$ cat config.mk
export PLATFORM = asap7
export DESIGN_NAME = fp32_fixp_unpack
export DESIGN_NICKNAME = d
export VERILOG_FILES = /design/src/rtl/fixp_acc_pkg.sv /design/src/rtl/fixp_sat_counter.sv /design/src/rtl/fp32_fixp_unpack.sv
export SDC_FILE = /design/constraint.sdc
export NUM_CORES = 1
export LEC_CHECK = 0
export BUFFER_PORTS_ARGS = -buffer_cell BUFx2_ASAP7_75t_R
export CORE_MARGIN = 1
export CORE_UTILIZATION = 50
export CORNER = TC
export DETAILED_ROUTE_END_ITERATION = 10
export GPL_TIMING_DRIVEN = 0
export PLACE_DENSITY_LB_ADDON = 0.08
export SYNTH_ARGS = -nofsm -noshare
export SYNTH_HDL_FRONTEND = slang
export SYNTH_SLANG_ARGS = --single-unit
$ cat constraint.sdc
# times in ps, capacitances in fF
create_clock -name clk -period 580 [get_ports clk]
set_input_delay 116 -clock clk [delete_from_list [all_inputs] [get_ports clk]]
set_output_delay 116 -clock clk [all_outputs]
set_load 2 [all_outputs]
$ cat src/rtl/fixp_acc_pkg.sv
// Shared types for the fixed-point accumulate path: beat layout between the FP32 unpacker
// and the left shifter, plus the decode classification used to steer the status counters.
package fixp_acc_pkg;

  localparam int FP32_MANT_W = 24;
  localparam int SHIFT_W     = 7;
  localparam int ACC_CS_W    = 8;

  typedef struct packed {
    logic [SHIFT_W-1:0]     shift;
    logic [FP32_MANT_W-1:0] mant;
    logic                   sign;
    logic [ACC_CS_W-1:0]    acc_cs;
  } unpack_beat_t;

  typedef enum logic [2:0] {
    NORMAL,
    ZERO,
    UNDER,
    OVER,
    NANINF
  } unpack_flag_t;

endpackage

$ cat src/rtl/fixp_sat_counter.sv
// Saturating event counter with a synchronous clear that takes priority over increment.
module fixp_sat_counter #(
  parameter int CNT_W = 16
) (
  input  logic             clk,
  input  logic             rstn,
  input  logic             inc,
  input  logic             clr,
  output logic [CNT_W-1:0] cnt
);

  logic [CNT_W-1:0] cnt_q;
  logic [CNT_W-1:0] cnt_d;

  always_comb begin
    cnt_d = cnt_q;
    if (clr) begin
      cnt_d = '0;
    end else if (inc && (cnt_q != {CNT_W{1'b1}})) begin
      cnt_d = cnt_q + CNT_W'(1);
    end
  end

  always_ff @(posedge clk or negedge rstn) begin
    if (!rstn) begin
      cnt_q <= '0;
    end else begin
      cnt_q <= cnt_d;
    end
  end

  assign cnt = cnt_q;

endmodule

$ cat src/rtl/fp32_fixp_unpack.sv
// FP32 -> {shift, mantissa} unpacker feeding the fixed-point shifter. Two-stage elastic
// pipeline (decode, output register); out-of-window and Inf/NaN words are flushed and counted.
module fp32_fixp_unpack
  import fixp_acc_pkg::*;
#(
  parameter int PRE_REG_WIDTH = 128,
  parameter int EXP_LO        = 87,
  parameter int CNT_W         = 16
) (
  input  logic                clk,
  input  logic                rstn,
  input  logic [31:0]         in_stream_tdata,
  input  logic                in_stream_tvalid,
  output logic                in_stream_tready,
  input  logic [ACC_CS_W-1:0] in_acc_cs,
  output logic [30:0]         out_stream_tdata,
  output logic                out_stream_tvalid,
  input  logic                out_stream_tready,
  output logic [ACC_CS_W-1:0] out_acc_cs,
  output logic                out_sign,
  input  logic                cnt_clr,
  output logic [CNT_W-1:0]    underflow_cnt,
  output logic [CNT_W-1:0]    overflow_cnt,
  output logic [CNT_W-1:0]    nan_inf_cnt
);

  localparam logic signed [8:0] EXP_LO_S    = 9'(EXP_LO);
  localparam logic signed [8:0] MAX_SHIFT_S = 9'(PRE_REG_WIDTH - FP32_MANT_W);

  logic [7:0]         exp_raw;
  logic [22:0]        frac;
  logic [7:0]         eff_exp;
  logic signed [8:0]  shift_s;
  unpack_flag_t       dec_flag;
  unpack_beat_t       dec_beat;

  logic               s1_valid_q, s1_valid_d;
  logic               s2_valid_q, s2_valid_d;
  unpack_beat_t       s1_beat_q, s1_beat_d;
  unpack_beat_t       s2_beat_q, s2_beat_d;
  logic               s2_ready;
  logic               in_fire;

  // Denormals use effective exponent 1 with a zero implicit bit.
  always_comb begin
    exp_raw         = in_stream_tdata[30:23];
    frac            = in_stream_tdata[22:0];
    eff_exp         = (exp_raw == 8'd0) ? 8'd1 : exp_raw;
    shift_s         = signed'({1'b0, eff_exp}) - EXP_LO_S;
    dec_flag        = NORMAL;
    dec_beat.shift  = '0;
    dec_beat.mant   = '0;
    dec_beat.sign   = in_stream_tdata[31];
    dec_beat.acc_cs = in_acc_cs;
    if (exp_raw == 8'hFF) begin
      dec_flag = NANINF;
    end else if ((exp_raw == 8'd0) && (frac == 23'd0)) begin
      dec_flag = ZERO;
    end else if (shift_s < 9'sd0) begin
      dec_flag = UNDER;
    end else if (shift_s > MAX_SHIFT_S) begin
      dec_flag = OVER;
    end else begin
      dec_beat.shift = shift_s[SHIFT_W-1:0];
      dec_beat.mant  = {(exp_raw != 8'd0), frac};
    end
  end

  // Ready ripples combinationally from the output port back to the input port.
  assign s2_ready         = ~s2_valid_q | out_stream_tready;
  assign in_stream_tready = ~s1_valid_q | s2_ready;
  assign in_fire          = in_stream_tvalid & in_stream_tready;

  always_comb begin
    s1_valid_d = s1_valid_q;
    s1_beat_d  = s1_beat_q;
    s2_valid_d = s2_valid_q;
    s2_beat_d  = s2_beat_q;
    if (in_stream_tready) begin
      s1_valid_d = in_stream_tvalid;
      if (in_stream_tvalid) s1_beat_d = dec_beat;
    end
    if (s2_ready) begin
      s2_valid_d = s1_valid_q;
      if (s1_valid_q) s2_beat_d = s1_beat_q;
    end
  end

  always_ff @(posedge clk or negedge rstn) begin
    if (!rstn) begin
      s1_valid_q <= 1'b0;
      s2_valid_q <= 1'b0;
      s1_beat_q  <= '0;
      s2_beat_q  <= '0;
    end else begin
      s1_valid_q <= s1_valid_d;
      s2_valid_q <= s2_valid_d;
      s1_beat_q  <= s1_beat_d;
      s2_beat_q  <= s2_beat_d;
    end
  end

  assign out_stream_tvalid = s2_valid_q;
  assign out_stream_tdata  = {s2_beat_q.shift, s2_beat_q.mant};
  assign out_acc_cs        = s2_beat_q.acc_cs;
  assign out_sign          = s2_beat_q.sign;

  fixp_sat_counter #(.CNT_W(CNT_W)) u_underflow_cnt (
    .clk  (clk),
    .rstn (rstn),
    .inc  (in_fire && (dec_flag == UNDER)),
    .clr  (cnt_clr),
    .cnt  (underflow_cnt)
  );

  fixp_sat_counter #(.CNT_W(CNT_W)) u_overflow_cnt (
    .clk  (clk),
    .rstn (rstn),
    .inc  (in_fire && (dec_flag == OVER)),
    .clr  (cnt_clr),
    .cnt  (overflow_cnt)
  );

  fixp_sat_counter #(.CNT_W(CNT_W)) u_nan_inf_cnt (
    .clk  (clk),
    .rstn (rstn),
    .inc  (in_fire && (dec_flag == NANINF)),
    .clr  (cnt_clr),
    .cnt  (nan_inf_cnt)
  );

endmodule

== Word level (Yosys, flattened, before mapping) ==
Index checks and enable logic that the tools add are counted.
Word-level totals
  register bits after elaboration: 130
  input port bits: 45
  output and inout bits: 90
  logic and storage cells: 61
Operators by class
  $add $sub $neg: 4
  magnitude comparators: 2
  equality and inequality tests: 7
  multiplexer cells: 15
  bitwise operators: 5
  reduce and logical (&&, ||, !) cells: 15
Operators by type and width (count)
  $mux W31: 4
  $mux W16: 6
  $add A16 B1 Y16 const B: 3
  $ne A16 B16 Y1 const B: 3
  $logic_not A23 Y1: 1
  $gt A9 B8 Y1 const B: 1
  $lt A9 B1 Y1 const B: 1
  $sub A8 B7 Y9 const B: 1
  $eq A8 B8 Y1 const B: 1
  $logic_not A8 Y1: 1
  $mux W8: 1
  $reduce_bool A8 Y1: 1
  $logic_and A1 B1 Y1: 7
  $eq A3 B2 Y1 const B: 2
  $mux W2: 3
  $reduce_bool A2 Y1: 3
  $reduce_and A2 Y1: 2
  $eq A3 B3 Y1 const B: 1
  $mux W3: 1
  $not A1 Y1: 2
  $or A1 B1 Y1: 2
  $and A1 B1 Y1: 1

== Depth between registers and ports, before layout ==
Gate-level depths: netlist of run 1.
  depth after elaboration: 13
  depth in mapped cells: 9
  gate-level depth less buffers: 6

== By module ==
From an unflattened synthesis of run 1, not the netlist that was laid out.
Unflattened totals
  cells, all modules: 628
  area total of the unflattened synthesis: 91.694 sq um
Modules (own cells, without submodules)
  fp32_fixp_unpack: times used 1, cells each 349, area an instance 53.771 sq um, seq. area each 31.085 sq um
  fixp_sat_counter: times used 3, cells each 93, area an instance 12.641 sq um, seq. area each 6.065 sq um

== Least setup slack after synthesis of run 1 ==
No wires, ideal clock.
  kind: input to register
  start point: input port in_stream_tdata[14]
  end point: register u_underflow_cnt.cnt_q[13] (netlist: u_underflow_cnt.cnt[13])
  library setup time: 27.2 ps
  arrival: 350.6 ps
  data required time: 552.8 ps
  slack: 202.2 ps
  stages: 7
  buffers on the path: 1
  path through: OR4x1 > OR5x1 > OR3x1 > OA31x2 > BUFx3 > OA211x2 > AOI211x1
Between the ends
  longest elaborated chain between the ends: 8
RTL lines
  from (decl): line fp32_fixp_unpack.sv:12  | input logic [31:0] in_stream_tdata,
  $logic_not A23 Y1: line fp32_fixp_unpack.sv:57  | end else if ((exp_raw == 8'd0) && (frac == 23'd0)) begin
  $logic_and A1 B1 Y1: line fp32_fixp_unpack.sv:57
  $mux W2: line fp32_fixp_unpack.sv:57
  $mux W3: line fp32_fixp_unpack.sv:55  | if (exp_raw == 8'hFF) begin
  $eq A3 B2 Y1: line fp32_fixp_unpack.sv:111  | .inc (in_fire && (dec_flag == UNDER)),
  $logic_and A1 B1 Y1: line fp32_fixp_unpack.sv:111
  $logic_and A1 B1 Y1: line fixp_sat_counter.sv:19  | end else if (inc && (cnt_q != {CNT_W{1'b1}})) begin
  $reduce_bool A2 Y1 (no line)
  to (signal assigned): line fixp_sat_counter.sv:28  | cnt_q <= cnt_d;
  to (decl): line fixp_sat_counter.sv:12  | logic [CNT_W-1:0] cnt_q;
No other way between the ends.
A chain may end at the register's enable or synchronous reset.

== Final worst setup path of run 1 ==
  start point: register s2_valid_q (netlist: out_stream_tvalid)
  end point: output port in_stream_tready
Between the ends
  longest elaborated chain between the ends: 3
RTL lines
  from (decl): line fp32_fixp_unpack.sv:38  | logic s2_valid_q, s2_valid_d;
  from (signal assigned): line fp32_fixp_unpack.sv:97  | s2_valid_q <= s2_valid_d;
  $not A1 Y1: line fp32_fixp_unpack.sv:70  | assign s2_ready = ~s2_valid_q | out_stream_tready;
  $or A1 B1 Y1: line fp32_fixp_unpack.sv:70
  $or A1 B1 Y1: line fp32_fixp_unpack.sv:71  | assign in_stream_tready = ~s1_valid_q | s2_ready;
  to (decl): line fp32_fixp_unpack.sv:14  | output logic in_stream_tready,
No other way between the ends.

==> qor.log, run 1 <==
INFO  cts            cts_resized=0
INFO  synthesis      synth.yosys.seq_area_share=53.11%
INFO  timing         holdWs=39.16ps
INFO  drt            routed_wire_length_per_instance=1.914um
INFO  place          post_dp_cell_area=111.9squm
INFO  drt            antenna_violating_nets_post_route=0
INFO  place          post-dp-hpwl=1473um
INFO  finish         commonest_cells_after_routing_fill_and_taps_aside=BUFx2_ASAP7_75t_R, DFFASRHQNx1_ASAP7_75t_R, TIEHIx1_ASAP7_75t_R, INVx1_ASAP7_75t_R, OR3x1_ASAP7_75t_R
INFO  drt            m3_wirelength=963um
INFO  hold_path      holdCritPathClass=input pin to async pin
INFO  drt            via_count=6,856
INFO  synthesis      post_synth_instance_area=92.79squm
INFO  timing         final.min_clock_period=365.4ps
INFO  timing         slew_headroom=62.50%
INFO  synthesis      post-synth-top-area-fraction=53.11%
INFO  global_route   number_of_global_route_vias_before_repair=6,529
INFO  global_route   grt_start_max_net_pins=57
INFO  cts            clkTransAtPathRegs=16ps
INFO  drt            post_drt_via_cell_ratio=6.663
INFO  power          p_leak=0.07762uW
INFO  worst_setup_path critical_path_arrival=249ps
INFO  floorplan      die_w=15.62um
INFO  global_route   grt_overflow_total=0
INFO  timing         max_freq=2737MHz
INFO  worst_setup_path slowest_delay=81ps
INFO  power          finalPower=631.0uW
INFO  power          power_per_cell_area=5397mW/mm^2
INFO  synthesis      yosys.area_share.adder=0%
INFO  power          power.ir.vdd_worst=2.107mV
INFO  worst_setup_path critPathSlowestCell=DFFASRHQNx1_ASAP7_75t_R
INFO  timing         grt_setup_unrepaired=no
INFO  cts            cts_post_setup_buffers_inserted=0
INFO  timing         finalHoldViolCount=0
INFO  drt            route.final.wire_length=1970um
INFO  floorplan      start_util=50.71%
INFO  worst_setup_path worstSetupStartpointType=register
INFO  place          place_congestion=0.5950
INFO  worst_setup_path critPathRequiredTime=464ps
INFO  floorplan      die_area=244.0squm
INFO  floorplan      floorplan.core_area=183.0squm
INFO  synthesis      yosys.cell_types.count=32
INFO  timing         worst_clock_skew=5.503ps
INFO  drt            route.layer.m2.wl=722um
INFO  cts            cts.hold.buffers_added=0
INFO  finish         n_antenna_cell=0
INFO  finish         design_area=116.9squm
INFO  drt            route.detailed.drc=0
INFO  drt            drt-initial-drc-count=199
INFO  drt            dr_wl_m4=197um
INFO  cts            cts_max_path_buffers=2
INFO  drt            pre_antenna_drt_iters=4
INFO  global_route   gr-usage-all-layers=9.963%
INFO  worst_setup_path worstSetupPathType=register to primary output
INFO  synthesis      xor_xnor_share_of_the_synthesized_area=0.8642%
INFO  worst_setup_path worstPathMaxFanout=5
INFO  cts            cts.sink_count=130
INFO  worst_setup_path setup.reg_to_reg.worst_slack=224ps
INFO  synthesis      synth.ff_latch_count=130
INFO  cts            clock_tree.root_cell=BUFx4_ASAP7_75t_R
INFO  worst_setup_path crit_buf_inv=2
INFO  cts            worst_skew_pair.late_latency=83ps
INFO  global_route   grt_first_pass_wirelength=3146um
INFO  finish         post_layout_nets=962
INFO  worst_setup_path cp-end-kind=primary output
INFO  timing         tns=0ps
INFO  synthesis      synthSimpleGateAreaFrac=22.08%
INFO  finish         area_delta_synth_final=26.01%
INFO  place          portBuffers=132
INFO  finish         final_common_cell=BUFx2_ASAP7_75t_R
INFO  worst_setup_path worstPathCellList=OR3x1, BUFx3, BUFx2
INFO  cts            cts_tree=done
INFO  cts            cts_made_buffers=17
INFO  flow_run       maximum_capacitance_violations=0
INFO  floorplan      ioPinCount=135
INFO  floorplan      chipHeight=15.62um
INFO  synthesis      synth_comb_area_leader=simple AND/OR/NAND/NOR gates
INFO  synthesis      synth_compound_gate_area_share=15.24%
INFO  floorplan      rows=50
INFO  timing         setup_viol_count_final=0
INFO  status         outcome=completed
INFO  timing         worst-slew-pin-transition=120.0ps
INFO  drt            maxUsedRoutingLayer=M5
INFO  synthesis      largest_cells_by_area_after_synthesis=DFFASRHQNx1_ASAP7_75t_R, INVx1_ASAP7_75t_R, OR3x1_ASAP7_75t_R
INFO  synthesis      syn_area_per_cell=0.1461squm
INFO  worst_setup_path crit_family=flip-flops
INFO  synthesis      yosysWarnings=1
INFO  finish         layout-drive-gt1-share=30.14%
INFO  synthesis      netlist.top_cell.by_area=DFFASRHQNx1_ASAP7_75t_R
INFO  synthesis      synth_cells=635
INFO  timing         slew_viol_final=0
INFO  cts            h-tree-depth=4
INFO  timing         fin_crit_sh=63.00%
-- cell usage after synthesis --
| master | instances |
|---|---|
| AOI211x1_ASAP7_75t_R | 1 |
| AO21x1_ASAP7_75t_R | 18 |
| INVx1_ASAP7_75t_R | 128 |
| AO31x2_ASAP7_75t_R | 8 |
| OA21x2_ASAP7_75t_R | 41 |
| BUFx2_ASAP7_75t_R | 31 |
| OA31x2_ASAP7_75t_R | 2 |
| BUFx3_ASAP7_75t_R | 2 |
| AND3x1_ASAP7_75t_R | 36 |
| OAI21x1_ASAP7_75t_R | 4 |
| TIEHIx1_ASAP7_75t_R | 1 |
| AOI21x1_ASAP7_75t_R | 8 |
| OR5x1_ASAP7_75t_R | 9 |
| NOR2x1_ASAP7_75t_R | 24 |
| OR4x2_ASAP7_75t_R | 1 |
| AND5x1_ASAP7_75t_R | 4 |
| OR2x2_ASAP7_75t_R | 13 |
| OA211x2_ASAP7_75t_R | 4 |
| DFFASRHQNx1_ASAP7_75t_R | 130 |
| AO22x1_ASAP7_75t_R | 26 |
| OR4x1_ASAP7_75t_R | 20 |
| OA22x2_ASAP7_75t_R | 1 |
| NOR3x1_ASAP7_75t_R | 3 |
| NAND2x1_ASAP7_75t_R | 41 |
| XNOR2x2_ASAP7_75t_R | 5 |
| OAI22x1_ASAP7_75t_R | 1 |
| NAND3x1_ASAP7_75t_R | 3 |
| AO21x2_ASAP7_75t_R | 1 |
| AND2x2_ASAP7_75t_R | 6 |
| OR3x1_ASAP7_75t_R | 60 |
| AND4x1_ASAP7_75t_R | 1 |
| AO32x1_ASAP7_75t_R | 2 |
-- layer usage --
metal	vias to the layer above	track usage (%)
M7	-	0
M6	0	0
M5	0	3.549
M4	101	3.993
M3	445	19.49
M2	3774	22.18
M1	2536	-
-- metrics by stage --
step | util (%) | std cells | worst slack, ps
floorplan | - | 764 | 202.2
global placement | 60.65 | 996 | 169.0
detailed placement | 61.14 | 998 | 168.7
CTS | 63.90 | 1029 | 214.9
global route | 63.90 | 1029 | 207.3
finish | 63.90 | 1029 | 214.6
-- power breakdown --
part | internal [uW] | switching (uW)
clock | 140 | 121
combinational | 60.6 | 73.6
sequential | 225 | 10.7
-- area by class of cell --
class | count | area, sq um
Fill cell | 1018 | 66.06
Inverter | 128 | 5.599
Multi-Input combinational cell | 343 | 35.43
Clock buffer | 18 | 3.572
Timing Repair Buffer | 134 | 10.53
Sequential cell | 130 | 49.28
Tie cell | 130 | 5.686
Buffer | 33 | 2.435
Clock inverter | 13 | 1.473
Tap cell | 100 | 2.916
-- state kept, by name, indices dropped and copies added (netlist names) --
register / flops
u_nan_inf_cnt.cnt: 16
out_stream_tvalid: 1
out_stream_tdata: 31
u_overflow_cnt.cnt: 16
s1_valid_q: 1
u_underflow_cnt.cnt: 16
s1_beat_q: 40
out_sign: 1
out_acc_cs: 8
-- final timing paths --
check	start	end	cells after the start
max reg2reg	u_underflow_cnt.cnt[1]	u_underflow_cnt.cnt[13]	6
min reg2reg	s1_beat_q[33]	s1_beat_q[33]	1
min	rstn	u_overflow_cnt.cnt[1]	1
max in group asynchronous	rstn	s1_beat_q[17]	3
min in group clk	out_stream_tready	out_stream_tvalid	2
max	out_stream_tvalid	in_stream_tready	3
-- cells by family after synthesis --
| family | after synthesis |
|---|---|
| other | 1 |
| xor gates and xnor gates | 5 |
| buffers and inverters | 161 |
| and+or+nand+nor | 221 |
| DFF | 130 |
| AOI/OAI and AO/OA | 117 |
Power figures use the tool's default switching activity.
==> inputs of run 2 (changes only) <==
- ABC_AREA: default -> 1
- clock period: 580 -> 320 ps (I/O delays scaled with it)
==> run 2 against run 1 <==
Utilization rose by 1.0 points. Sequential power rose by 86%. Critical path depth rose by 6. Synthesized cell count rose by 18%.
==> qor.log, run 2 <==
INFO  finish         regMostFlops=s1_beat_q
INFO  floorplan      ioPinCount=135
INFO  synthesis      post-synth-top-area-fraction=48.09%
INFO  timing         finalHoldViolCount=0
INFO  global_route   grt_first_pass_wirelength=3351um
INFO  synthesis      synth.yosys.seq_area_share=48.09%
INFO  worst_setup_path worstPathMaxFanout=7
INFO  floorplan      die_w=16.32um
INFO  drt            route.detailed.drc=0
INFO  cts            cts_tree=done
INFO  cts            clkTransAtPathRegs=16ps
INFO  global_route   grt_start_max_net_pins=48
INFO  finish         layout-drive-gt1-share=25.70%
INFO  synthesis      synthArstFlopShare=100.0%
INFO  timing         worst-slew-pin-transition=119.1ps
INFO  finish         fill_cells=1,164
INFO  timing         slew_viol_final=0
INFO  synthesis      post_synth_instance_area=102.5squm
INFO  cts            cts.sink_count=130
INFO  drt            post_drt_via_cell_ratio=6.318
INFO  timing         holdWs=4.347ps
INFO  global_route   number_of_global_route_vias_before_repair=6,788
INFO  hold_path      holdCritPathClass=input pin to register
INFO  cts            h-tree-depth=4
INFO  floorplan      start_util=51.19%
INFO  cts            cts_made_buffers=17
INFO  timing         worst_clock_skew=6.228ps
INFO  synthesis      largest_cells_by_area_after_synthesis=DFFASRHQNx1_ASAP7_75t_R, NOR2x1_ASAP7_75t_R, NAND2x1_ASAP7_75t_R
INFO  floorplan      chipHeight=16.32um
INFO  cts            cts_max_path_buffers=2
INFO  worst_setup_path worstSetupPathType=register to register
INFO  timing         final.min_clock_period=313.1ps
INFO  timing         grt_setup_unrepaired=yes
INFO  finish         multi_input_comb_area=45.05squm
INFO  timing         slew_headroom=62.79%
INFO  drt            drt-initial-drc-count=153
INFO  finish         final_common_cell=BUFx2_ASAP7_75t_R
INFO  worst_setup_path critPathRequiredTime=382ps
INFO  cts            clock_tree.root_cell=BUFx4_ASAP7_75t_R
INFO  power          power_per_cell_area=9325mW/mm^2
INFO  synthesis      postSynth.topFlopCell=DFFASRHQNx1_ASAP7_75t_R
INFO  floorplan      rows=52
INFO  place          place_congestion=0.5717
INFO  drt            via_count=7,468
INFO  finish         post_layout_nets=1,110
INFO  finish         n_antenna_cell=0
INFO  place          post-dp-hpwl=1556um
INFO  synthesis      synth_common_cells=INVx1_ASAP7_75t_R, DFFASRHQNx1_ASAP7_75t_R, NOR2x1_ASAP7_75t_R, NAND2x1_ASAP7_75t_R, AO21x1_ASAP7_75t_R
INFO  drt            antenna_violating_nets_post_route=0
INFO  synthesis      synth.most_common_cell=INVx1_ASAP7_75t_R
INFO  worst_setup_path worstSetupStartpointType=register
INFO  timing         max_freq=3193MHz
INFO  finish         register_area=49.28squm
INFO  synthesis      netlist.top_cell.by_area=DFFASRHQNx1_ASAP7_75t_R
INFO  drt            route.final.wire_length=2097um
INFO  flow_run       maximum_capacitance_violations=0
INFO  finish         largest_register_ffs=40
INFO  drt            routed_wire_length_per_instance=1.774um
INFO  power          finalPower=1212uW
INFO  timing         setup_viol_count_final=0
INFO  drt            pre_antenna_drt_iters=3
INFO  global_route   grt_overflow_total=0
INFO  worst_setup_path critical_path_arrival=376ps
INFO  status         outcome=completed
INFO  power          power.ir.vdd_worst=4.076mV
INFO  synthesis      synth.ff_latch_count=130
INFO  power          p_leak=0.09099uW
INFO  cts            worst_skew_pair.late_latency=85ps
INFO  synthesis      yosys.cell_types.count=24
INFO  floorplan      floorplan.core_area=200.2squm
INFO  finish         commonest_cells_after_routing_fill_and_taps_aside=BUFx2_ASAP7_75t_R, INVx1_ASAP7_75t_R, DFFASRHQNx1_ASAP7_75t_R, TIEHIx1_ASAP7_75t_R, NOR2x1_ASAP7_75t_R
INFO  timing         tns=0ps
INFO  timing         fin_crit_sh=97.86%
INFO  synthesis      synth_cells=751
INFO  worst_setup_path cp-end-kind=register
INFO  synthesis      syn_area_per_cell=0.1364squm
INFO  finish         area_delta_synth_final=26.82%
INFO  synthesis      yosysWarnings=1
INFO  floorplan      die_area=266.2squm
INFO  place          portBuffers=132
INFO  global_route   gr-usage-all-layers=9.744%
==> run 2: cell count changes in the layout (fill, tap and decap cells not counted), sizes merged, moves of 30 or more <==
cell,change
AO21,+46
BUF,+33
NAND2,+39
NOR2,+107
OAI21,+30
OR3,-56
==> run 2: path summary, 6_finish.rpt <==
kind	start	endpoint	slack, ps	cells after the start
worst max-delay path	u_overflow_cnt.cnt[2]	u_overflow_cnt.cnt[5]	7	9
worst max register to register	u_overflow_cnt.cnt[2]	u_overflow_cnt.cnt[5]	7	9
min in group asynchronous	rstn	out_acc_cs[4]	15	2
max in group asynchronous	rstn	u_overflow_cnt.cnt[8]	198	3
worst min-delay path	in_stream_tdata[11]	s1_beat_q[20]	4	2
worst min register to register	s1_beat_q[32]	s1_beat_q[32]	59	1
==> run 2: where the power goes <==
group	switching, uW	internal (uW)	total [uW]
logic	165	117	282
clock network	209	283	492
registers	29.2	408	437
==> run 2: critical path, stage by stage (launching register included) <==
cell and delay [ps]:
DFFASRHQNx1_ASAP7_75t_R 73, OR3x2_ASAP7_75t_R 48, NOR2x2_ASAP7_75t_R 26, NAND2x2_ASAP7_75t_R 19
OAI21x1_ASAP7_75t_R 26, BUFx3_ASAP7_75t_R 26, OAI21x1_ASAP7_75t_R 17, INVx3_ASAP7_75t_R 25
NAND2x1_ASAP7_75t_R 13, NAND2x1_ASAP7_75t_R 15
==> run 2: final cells by class <==
| class | instances | area share (%) |
|---|---|---|
| Inverter | 138 | 4.712 |
| Clock buffer | 22 | 3.231 |
| Clock inverter | 10 | 0.6844 |
| Timing Repair Buffer | 166 | 10.19 |
| Tie cell | 130 | 4.376 |
| Sequential cell | 130 | 37.92 |
| Multi-Input combinational cell | 452 | 34.67 |
| Buffer | 30 | 1.885 |
| Tap cell | 104 | 2.334 |
==> run 2: cell families (layout without fill, tap and decap cells) <==
family,after synthesis,in the layout,synth area share (%)
AOI/OAI and AO/OA,177,177,18.28
xor gates and xnor gates,11,11,1.722
other,1,130,0.04269
and+or+nand+nor,264,264,23.63
buffers and inverters,168,366,8.224
DFF,130,130,48.09
==> run 2: routing by layer <==
layer | track usage, % | wire [um]
M4 | 3.305 | 208
M2 | 23.73 | 836
M5 | 2.615 | 78
M6 | 0 | 0
M7 | 0 | 0
M3 | 18.43 | 975
==> run 2: metrics by stage <==
step	worst slack (ps)	utilization, %	area [sq um]	std cells
after global routing	-2.065	64.93	130.0	1182
after CTS	-6.777	64.27	128.6	1167
after detailed placement	-40.19	60.79	121.7	1118
final	6.853	64.93	130.0	1182
after global placement	-40.26	60.34	120.8	1116
after floorplan	9.101	-	108.1	880
==> run 2: what timing repair did <==
| item | CTS | global route |
|---|---|---|
| setup buffers | 8 | 10 |
| setup endpoints to repair | 39 | 27 |
| resized for setup | 8 | 4 |
| hold buffers | 9 | 5 |
| pin swaps | 3 | 7 |
| gates cloned | 0 | 0 |
| hold endpoints to repair | 9 | 11 |
==> inputs of run 3 (changes only) <==
- SYNTH_HIERARCHICAL: default -> 1
- SYNTH_MINIMUM_KEEP_SIZE: default -> 0
==> run 3 against run 2 <==
Combinational power rose by 16%. Synthesized area grew 11%. Worst setup slack better by 4.1 ps. Global-route usage fell by 0.31 points. Critical path depth is 1 higher. Final cell count rose by 7.2%. Sequential cell count unchanged. Critical path type unchanged. Critical endpoint is now u_overflow_cnt/cnt[14]. Largest cell class is now multi-input combinational cells. Largest power group unchanged.
==> qor.log, run 3 <==
INFO  drt            route.detailed.drc=0
INFO  cts            cts.sink_count=130
INFO  drt            drt-initial-drc-count=117
INFO  timing         fin_crit_sh=96.58%
INFO  cts            cts_made_buffers=17
INFO  global_route   grt_overflow_total=0
INFO  timing         final.min_clock_period=309.0ps
INFO  synthesis      post-synth-top-area-fraction=43.32%
INFO  worst_setup_path critical_path_arrival=370ps
INFO  drt            antenna_violating_nets_post_route=0
INFO  drt            routed_wire_length_per_instance=1.711um
INFO  timing         slew_headroom=65.00%
INFO  synthesis      synth.most_common_cell=INVx1_ASAP7_75t_R
INFO  synthesis      postSynth.topFlopCell=DFFASRHQNx1_ASAP7_75t_R
INFO  hold_path      holdCritPathClass=input pin to register
INFO  finish         post_layout_nets=1,189
INFO  worst_setup_path critPathRequiredTime=381ps
INFO  synthesis      netlist.top_cell.by_area=DFFASRHQNx1_ASAP7_75t_R
INFO  place          dpl_worst_slack=-63.54ps
INFO  floorplan      floorplan.core_area=222.9squm
INFO  finish         final_util=63.71%
INFO  timing         max_freq=3236MHz
INFO  timing         holdWs=5.507ps
INFO  drt            route.final.wire_length=2168um
INFO  floorplan      start_util=51.03%
INFO  finish         final_common_cell=BUFx2_ASAP7_75t_R
INFO  cts            worst_skew_pair.late_latency=85ps
INFO  floorplan      chipHeight=17.08um
INFO  floorplan      rows=55
INFO  power          power_per_cell_area=8946mW/mm^2
INFO  synthesis      synth.ff_latch_count=130
INFO  timing         grt_setup_unrepaired=yes
INFO  timing         slew_viol_final=0
INFO  place          portBuffers=133
INFO  cts            cts_max_path_buffers=2
INFO  global_route   grt_first_pass_wirelength=3531um
INFO  drt            pre_antenna_drt_iters=2
INFO  power          power.ir.vdd_worst=3.192mV
INFO  finish         regMostFlops=s1_beat_q
INFO  drt            route.layer.m2.wl=846um
INFO  cts            clkTransAtPathRegs=15ps
INFO  timing         worst_slack=10.95ps
INFO  floorplan      die_area=291.9squm
INFO  worst_setup_path worstSetupPathType=register to register
INFO  synthesis      syn_area_per_cell=0.1389squm
INFO  timing         worst_clock_skew=6.484ps
INFO  synthesis      yosys.cell_types.count=27
INFO  drt            maxUsedRoutingLayer=M5
INFO  global_route   number_of_global_route_vias_before_repair=7,367
INFO  synthesis      post_synth_instance_area=113.8squm
INFO  worst_setup_path cp-end-kind=register
INFO  status         outcome=completed
INFO  cts            h-tree-depth=4
INFO  finish         commonest_cells_after_routing_fill_and_taps_aside=BUFx2_ASAP7_75t_R, DFFASRHQNx1_ASAP7_75t_R, TIEHIx1_ASAP7_75t_R, INVx1_ASAP7_75t_R, NOR2x1_ASAP7_75t_R
INFO  worst_setup_path worstSetupStartpointType=register
INFO  drt            via_count=7,794
INFO  worst_setup_path worstPathMaxFanout=10
INFO  finish         fill_cells=1,296
INFO  place          post-dp-hpwl=1655um
INFO  synthesis      largest_cells_by_area_after_synthesis=DFFASRHQNx1_ASAP7_75t_R, NOR2x1_ASAP7_75t_R, AO21x1_ASAP7_75t_R
INFO  timing         tns=0ps
INFO  finish         area_delta_synth_final=24.84%
INFO  finish         layout-drive-gt1-share=28.95%
INFO  finish         n_antenna_cell=0
INFO  timing         setup_viol_count_final=0
INFO  flow_run       maximum_capacitance_violations=0
INFO  timing         worst-slew-pin-transition=112.0ps
INFO  synthesis      synthArstFlopShare=100.0%
INFO  synthesis      synth_cells=819
INFO  drt            dr_wl_m4=180um
INFO  floorplan      die_w=17.08um
INFO  synthesis      synth_common_cells=INVx1_ASAP7_75t_R, DFFASRHQNx1_ASAP7_75t_R, NOR2x1_ASAP7_75t_R, AO21x1_ASAP7_75t_R, NAND2x1_ASAP7_75t_R
INFO  synthesis      synth.yosys.seq_area_share=43.32%
INFO  timing         finalHoldViolCount=0
INFO  global_route   gr-usage-all-layers=9.436%
INFO  power          p_leak=0.09938uW
INFO  place          place_congestion=0.5474
INFO  synthesis      yosysWarnings=35
INFO  drt            m3_wirelength=1058um
INFO  floorplan      ioPinCount=135
INFO  drt            post_drt_via_cell_ratio=6.152
INFO  cts            clock_tree.root_cell=BUFx4_ASAP7_75t_R
INFO  finish         largest_register_ffs=40
INFO  cts            cts_tree=done
INFO  global_route   grt_start_max_net_pins=52
run 3: repair_timing:
action                                  in CTS  in global routing
resized for setup                            5                  3
setup buffers                                8                  3
endpoints found under the setup margin      38                 22
gates cloned                                 2                  0
pin swaps                                    4                  3
hold buffers                                16                 17
endpoints found under the hold margin       36                 17
run 3: cell type report:
| cell class | instances | area (sq um) | area share, % |
|---|---|---|---|
| plain buffers | 31 | 4.345 | 3.059 |
| clock buffers | 21 | 3.995 | 2.813 |
| clock inverters | 11 | 0.9477 | 0.6673 |
| inverters | 145 | 6.751 | 4.753 |
| multi-input cells | 509 | 53.64 | 37.77 |
| flip-flops and latches | 130 | 49.28 | 34.70 |
| well taps | 110 | 3.208 | 2.258 |
| tie cells | 130 | 5.686 | 4.004 |
| repair buffers | 180 | 14.17 | 9.978 |
run 3: critical path, cell delays in order (launching register included):
cell	delay, ps
DFFASRHQNx1_ASAP7_75t_R	62
NOR2x1_ASAP7_75t_R	20
AO21x2_ASAP7_75t_R	33
AOI21x1_ASAP7_75t_R	17
OAI21x1_ASAP7_75t_R	17
NOR2x1_ASAP7_75t_R	18
INVx2_ASAP7_75t_R	14
AOI21x1_ASAP7_75t_R	34
BUFx6f_ASAP7_75t_R	36
NOR3x1_ASAP7_75t_R	17
AOI21x1_ASAP7_75t_R	15
run 3: per-stage QoR:
| step | cell area, sq um | instances | total power (uW) |
|---|---|---|---|
| finish | 142.0 | 1267 | 1271 |
| global route | 142.0 | 1267 | 1313 |
| CTS | 140.6 | 1248 | 1276 |
| detailed placement | 133.3 | 1190 | 791.2 |
| global placement | 132.4 | 1188 | 786.4 |
| floorplan | 119.5 | 945 | 694.4 |
run 3: worst paths after layout:
| kind | from | cells past startpoint | endpoint | slack [ps] |
|---|---|---|---|---|
| max | out_stream_tvalid | 10 | u_overflow_cnt/cnt[14] | 11 |
| max reg2reg | out_stream_tvalid | 10 | u_overflow_cnt/cnt[14] | 11 |
| min reg2reg | s1_beat_q[32] | 1 | s1_beat_q[32] | 59 |
| min | in_stream_tdata[0] | 3 | s1_beat_q[9] | 6 |
| max in group asynchronous | rstn | 3 | u_overflow_cnt/cnt[10] | 212 |
| min in group asynchronous | rstn | 2 | u_underflow_cnt/cnt[3] | 7 |
run 3: logic make-up after synthesis:
| logic type | count (synthesis) | synth area share (%) |
|---|---|---|
| other cells | 4 | 0.1538 |
| buf+inv | 177 | 9.676 |
| xor+xnor | 21 | 2.960 |
| simple gates | 280 | 25.03 |
| flops | 130 | 43.32 |
| compound gates | 207 | 18.86 |
run 3: power breakdown:
| part | switching [uW] | total (uW) | internal (uW) |
|---|---|---|---|
| sequential | 41.4 | 465 | 424 |
| combinational | 185 | 326 | 141 |
| clock | 209 | 480 | 271 |
| total | 435 | 1270 | 835 |
run 3: per-layer routing:
layer	track usage [%]	vias up
M6	0	0
M5	2.968	0
M7	0	-
M3	18.63	385
M1	-	3060
M4	2.961	92
M2	21.84	4257
